`src/rtl/net2axis_master.sv`:
```
// AXI4-Stream packet generator: after START, emits C_NUM_PKTS packets of
// C_PKT_BYTES bytes each, with C_DELAY idle cycles before every packet.
module net2axis_master #(
  parameter int unsigned C_TDATA_WIDTH = 32,
  parameter int unsigned C_PKT_BYTES   = 10,
  parameter int unsigned C_NUM_PKTS    = 4,
  parameter int unsigned C_DELAY       = 10
) (
  input  logic                         ACLK,
  input  logic                         ARESET,
  input  logic                         START,
  output logic                         M_AXIS_TVALID,
  output logic [C_TDATA_WIDTH-1:0]     M_AXIS_TDATA,
  output logic [C_TDATA_WIDTH/8-1:0]   M_AXIS_TKEEP,
  output logic                         M_AXIS_TLAST,
  input  logic                         M_AXIS_TREADY,
  output logic                         BUSY,
  output logic                         DONE
);

  localparam int unsigned BPB    = C_TDATA_WIDTH / 8;
  localparam int unsigned NB     = (C_PKT_BYTES + BPB - 1) / BPB;
  localparam int unsigned REM    = C_PKT_BYTES % BPB;
  localparam bit          NO_DLY = (C_DELAY == 0);

  localparam logic [BPB-1:0] KEEP_ALL  = '1;
  localparam logic [BPB-1:0] KEEP_LAST = (REM == 0) ? KEEP_ALL : (KEEP_ALL >> (BPB - REM));
  localparam logic [15:0]    BEAT_LAST = 16'(NB - 1);
  localparam logic [15:0]    DLY_LAST  = 16'(C_DELAY - 1);
  localparam logic [15:0]    PKT_LAST  = 16'(C_NUM_PKTS);

  typedef enum logic [1:0] {
    S_IDLE,
    S_DELAY,
    S_SEND,
    S_FINISH
  } state_t;

  state_t         r_state;
  state_t         w_state_next;
  logic [15:0]    r_pkt_id;
  logic [15:0]    r_beat;
  logic [15:0]    r_delay_cnt;
  logic           w_handshake;
  logic           w_last_beat;
  logic           w_last_pkt;
  logic           w_delay_done;
  logic [BPB-1:0] w_keep;

  // TVALID is a pure function of state, so the handshake never loops back into TVALID.
  assign w_handshake  = (r_state == S_SEND) && M_AXIS_TREADY;
  assign w_last_beat  = (r_beat == BEAT_LAST);
  assign w_last_pkt   = (r_pkt_id == PKT_LAST);
  assign w_delay_done = (r_delay_cnt == DLY_LAST);
  assign w_keep       = w_last_beat ? KEEP_LAST : KEEP_ALL;

  always_ff @(posedge ACLK) begin
    if (ARESET) r_state <= S_IDLE;
    else        r_state <= w_state_next;
  end

  always_comb begin
    w_state_next = r_state;
    case (r_state)
      S_IDLE:   if (START)        w_state_next = NO_DLY ? S_SEND : S_DELAY;
      S_DELAY:  if (w_delay_done) w_state_next = S_SEND;
      S_SEND: begin
        if (w_handshake && w_last_beat) begin
          if (w_last_pkt) w_state_next = S_FINISH;
          else            w_state_next = NO_DLY ? S_SEND : S_DELAY;
        end
      end
      S_FINISH: w_state_next = S_FINISH;
      default:  w_state_next = S_IDLE;
    endcase
  end

  always_comb begin
    M_AXIS_TVALID = 1'b0;
    M_AXIS_TLAST  = 1'b0;
    M_AXIS_TKEEP  = '0;
    M_AXIS_TDATA  = '0;
    BUSY          = 1'b0;
    DONE          = 1'b0;
    case (r_state)
      S_DELAY: BUSY = 1'b1;
      S_SEND: begin
        BUSY          = 1'b1;
        M_AXIS_TVALID = 1'b1;
        M_AXIS_TLAST  = w_last_beat;
        M_AXIS_TKEEP  = w_keep;
        for (int unsigned i = 0; i < BPB; i++) begin
          if (w_keep[i])
            M_AXIS_TDATA[i*8 +: 8] = 8'(r_pkt_id[7:0] + 8'(32'(r_beat) * BPB + i));
        end
      end
      S_FINISH: DONE = 1'b1;
      default: ;
    endcase
  end

  always_ff @(posedge ACLK) begin
    if (ARESET) begin
      r_pkt_id    <= 16'd1;
      r_beat      <= '0;
      r_delay_cnt <= '0;
    end else begin
      r_delay_cnt <= (r_state == S_DELAY && !w_delay_done) ? r_delay_cnt + 16'd1 : '0;
      if (w_handshake) begin
        r_beat <= w_last_beat ? '0 : r_beat + 16'd1;
        if (w_last_beat) r_pkt_id <= r_pkt_id + 16'd1;
      end
    end
  end

endmodule

```
`config.mk`:
```
export PLATFORM = ihp-sg13g2
export DESIGN_NAME = net2axis_master
export DESIGN_NICKNAME = d
export VERILOG_FILES = /design/src/rtl/net2axis_master.sv
export SDC_FILE = /design/constraint.sdc
export NUM_CORES = 1
export LEC_CHECK = 0
export BUFFER_PORTS_ARGS = -buffer_cell sg13g2_buf_4
export CAP_MARGIN = 40
export CORE_AREA = 20 20 119 171
export CTS_BUF_LIST = sg13g2_buf_8
export CTS_CLUSTER_SIZE = 6
export DETAILED_ROUTE_END_ITERATION = 12
export DIE_AREA = 0 0 139 191
export HOLD_SLACK_MARGIN = 0.08
export PLACE_DENSITY = 0.74
export SYNTH_ARGS = -nofsm -noshare
export SYNTH_HDL_FRONTEND = slang
export SYNTH_SLANG_ARGS = --single-unit
```
`constraint.sdc`:
```
create_clock -name ACLK -period 2.89 [get_ports ACLK]
set_input_delay 0.1445 -clock ACLK [delete_from_list [all_inputs] [get_ports ACLK]]
set_output_delay 0.1445 -clock ACLK [all_outputs]
set_load 0.05 [all_outputs]
```
==> results by group <==
Detailed routing
  – Routed vias/inst: 5.78
  – Antenna Nets Post-Route: 0
  – Metal3 wire length: 4570 µm
  – Pre-Repair DR Iteration Count: 4
  – Wl on Metal2: 6600 µm
  – Vias: about 3100
  – Drt wl/cell: ~22 µm
  – DRC: 0
  – Metal4 wire len: roughly 390 µm
  – Final WL: roughly 12000 µm
  – DRT iter0 DRCs: approximately 150

Worst setup path
  – CP Depth: 6
  – Number of buffers and inverters on the critical path: 2
  – Largest stage delay on the critical path: roughly 400 ps
  – Critical Path End Type: output pin
  – Crit path required time: around 2800 ps
  – Critical path launch point type: register
  – Path depth of the worst reg2reg path: 6
  – Crit-path cells: nor4_2 > nand4_1 > o21ai_1 > buf_1 > nor2_1 > buf_4
  – Critical path's top delay family: simple AND/OR/NAND/NOR gates
  – Worst-path maximum fanout: 8
  – WS Path Type: reg2out
  – Worst EP arrival: 1720 ps
  – Worst path slowest cell: o21ai_1

STA
  – FMAX: 0.535 GHz
  – Min Tclk post-route: 1870 ps
  – Final period utilization: approximately 65%
  – Max-fanout violation count: 0
  – Worst-Margin Slew: 546 ps
  – Slew headroom: between 70% and 80%
  – Setup_tns: 0 ps
  – Endpoints failing hold: 0
  – Setup repair after global routing missed its margin: false
  – Final Setup Violations: 0
  – Clock skew: slightly below 6 ps
  – Max Slew Vio Count: 0

Flow run
  – Max-Cap Viols: 0

Pwr
  – P per Cell Area: 206 nW/µm²
  – Peak VDD IR: around 2500 µV
  – Comb power frac: around 11%
  – Sw Ratio: 19.5%
  – Int Pwr: between 1000 and 1500 µW
  – Leakage power: roughly 0.46 µW
  – Clk network pwr share: about a quarter
  – Sequential power share: a little over 60%
  – Net Sw Power: ~300 µW

Yosys
  – Synth area leaders: dfrbpq_1, nor2_1, xnor2_1, xor2_1, a21oi_1
  – Mapped Cells: about 450
  – Dominant synthesized flop cell: dfrbpq_1
  – Sequential area share after synthesis: 38.1%
  – Yosys top cell area share: between 30% and 40%
  – Synth area leader: dfrbpq_1
  – Cell area after synthesis: ~6400 µm²
  – Ys Warns: 1
  – Most frequent cells after synthesis: nor2_1, dfrbpq_1, xnor2_1
  – Flops & latches, synth: 50
  – Syn avg cell area: between 10 and 15 µm²
  – Count leader, synth: nor2_1
  – Unique masters post-synth: 34

Clock network
  – Setup Buffers After CTS: 0
  – Clock buffer depth: 2
  – CTS Root Cell: buf_8
  – Cts hold-fix bufs: 0
  – Later-pin clock latency in the skew report: between 150 and 200 ps
  – CTS Sinks: 50
  – CTS tree: done
  – TritonCTS Buffers: 9
  – H-tree depth: 3
  – Clk slew on worst S/H paths: 30 ps
  – Cts repair resizes: 0

Placement
  – Area after DPL: around 7200 µm²
  – Hpwl dp: around 9300 µm
  – Dpl cells: about 520
  – Gp weighted congestion: 0.517
  – PortBufs: 43

GRT
  – Largest net degree at the start of global routing: 9
  – First-pass GRT wire length: ~19000 µm
  – GRT Total Usage: 6.18%
  – Antenna violations before repair: 0
  – GR Overflow Total: 0
  – Vias in the first global route: 3074

Min path
  – Hold path cells: 2
  – Worst Hold Class: in2reg

Floorplanning
  – Starting Density: about 44%
  – Die Footprint: between 20000 and 30000 µm²
  – Num tapcells: 0
  – Die Height: approximately 190 µm
  – I/O pin total: 44
  – Core area: about 15000 µm²
  – Die Wd: 139 µm
  – Std-Cell Rows: 39

Final layout
  – Final core utilization: between 50% and 60%
  – Layout Cells excl Fill: between 500 and 600
  – Fin area: 7420 µm²
  – Share of cells above drive strength 1: a little over a tenth
  – N_diodes: 0
  – Area grow syn2layout: 15.3%
  – Final nets: 538

Outcome
  – Status: finished clean
-- sequential cells by signal, summed over array words and instances, names as in the netlist --
register,count
r_beat,16
r_delay_cnt,16
r_pkt_id,16
r_state,2
-- cell usage in the layout (no fill, tap or decap), types with 7 or more instances in the layout --
| cell type | n |
|---|---|
| a21oi_1 | 29 |
| and2_1 | 10 |
| buf_1 | 26 |
| buf_4 | 43 |
| buf_8 | 9 |
| dfrbpq_1 | 50 |
| inv_1 | 25 |
| mux2_1 | 10 |
| nand2_1 | 24 |
| nand3_1 | 19 |
| nand4_1 | 13 |
| nor2_1 | 90 |
| nor2b_1 | 7 |
| nor3_1 | 8 |
| nor4_1 | 15 |
| o21ai_1 | 13 |
| tiehi | 50 |
| xnor2_1 | 35 |
| xor2_1 | 27 |
-- final cells by class --
cell class                 count  area [µm²]
fill                         894        7090
multi-input combinational    334        3440
sequential                    50        2450
timing repair buffer          69         813
tie                           50         363
clock buffer                   9         212
inverter                      20         111
clock inverter                 6        32.7
-- metal layers --
metal	track usage, %	share of wire [%]	vias to the layer above
Metal2	17.5	57	1390
Metal5	0	0.29	-
Metal1	-	-	1655
Metal3	8.42	39	60
Metal4	0	3.4	3
-- cells by family (layout without fill, tap and decap cells) --
kind of cell           after synthesis  count (layout)  share of synthesized area, %
flip-flops                          50              50                          38.1
AO/OA/AOI/OAI                       52              52                          7.95
XOR/XNOR                            62              62                          14.0
buffers and inverters               60             104                          8.35
multiplexers                        10              10                          2.82
other                                1              50                         0.113
AND/OR/NAND/NOR                    210             210                          28.7
-- stage by stage --
| step | power, µW | setup WS [ps] | hold WS [ps] |
|---|---|---|---|
| after floorplan | 1080 | 1300 | 261 |
| after global placement | 1130 | 1170 | 303 |
| after detailed placement | 1130 | 1060 | 302 |
| after CTS | 1550 | 1010 | 113 |
| after global routing | 1580 | 878 | 119 |
| final | 1530 | 1020 | 121 |
-- power by group through the flow --
stage	Sequential, µW	Combinational [µW]	Clock (µW)
floorplan	957	122	0
global placement	961	168	0
detailed placement	962	172	0
CTS	952	173	421
global route	953	186	443
finish	953	170	409
-- worst paths after layout --
| path | start | to | slack (ps) |
|---|---|---|---|
| hold / removal | ARESET | r_pkt_id[2] | 120 |
| setup reg to reg | r_state[1] | r_beat[9] | 1060 |
| setup / recovery | r_beat[8] | M_AXIS_TDATA[19] | 1020 |
| hold reg to reg | r_pkt_id[15] | r_pkt_id[15] | 320 |
No activity file was read; power rests on OpenSTA's default activity.
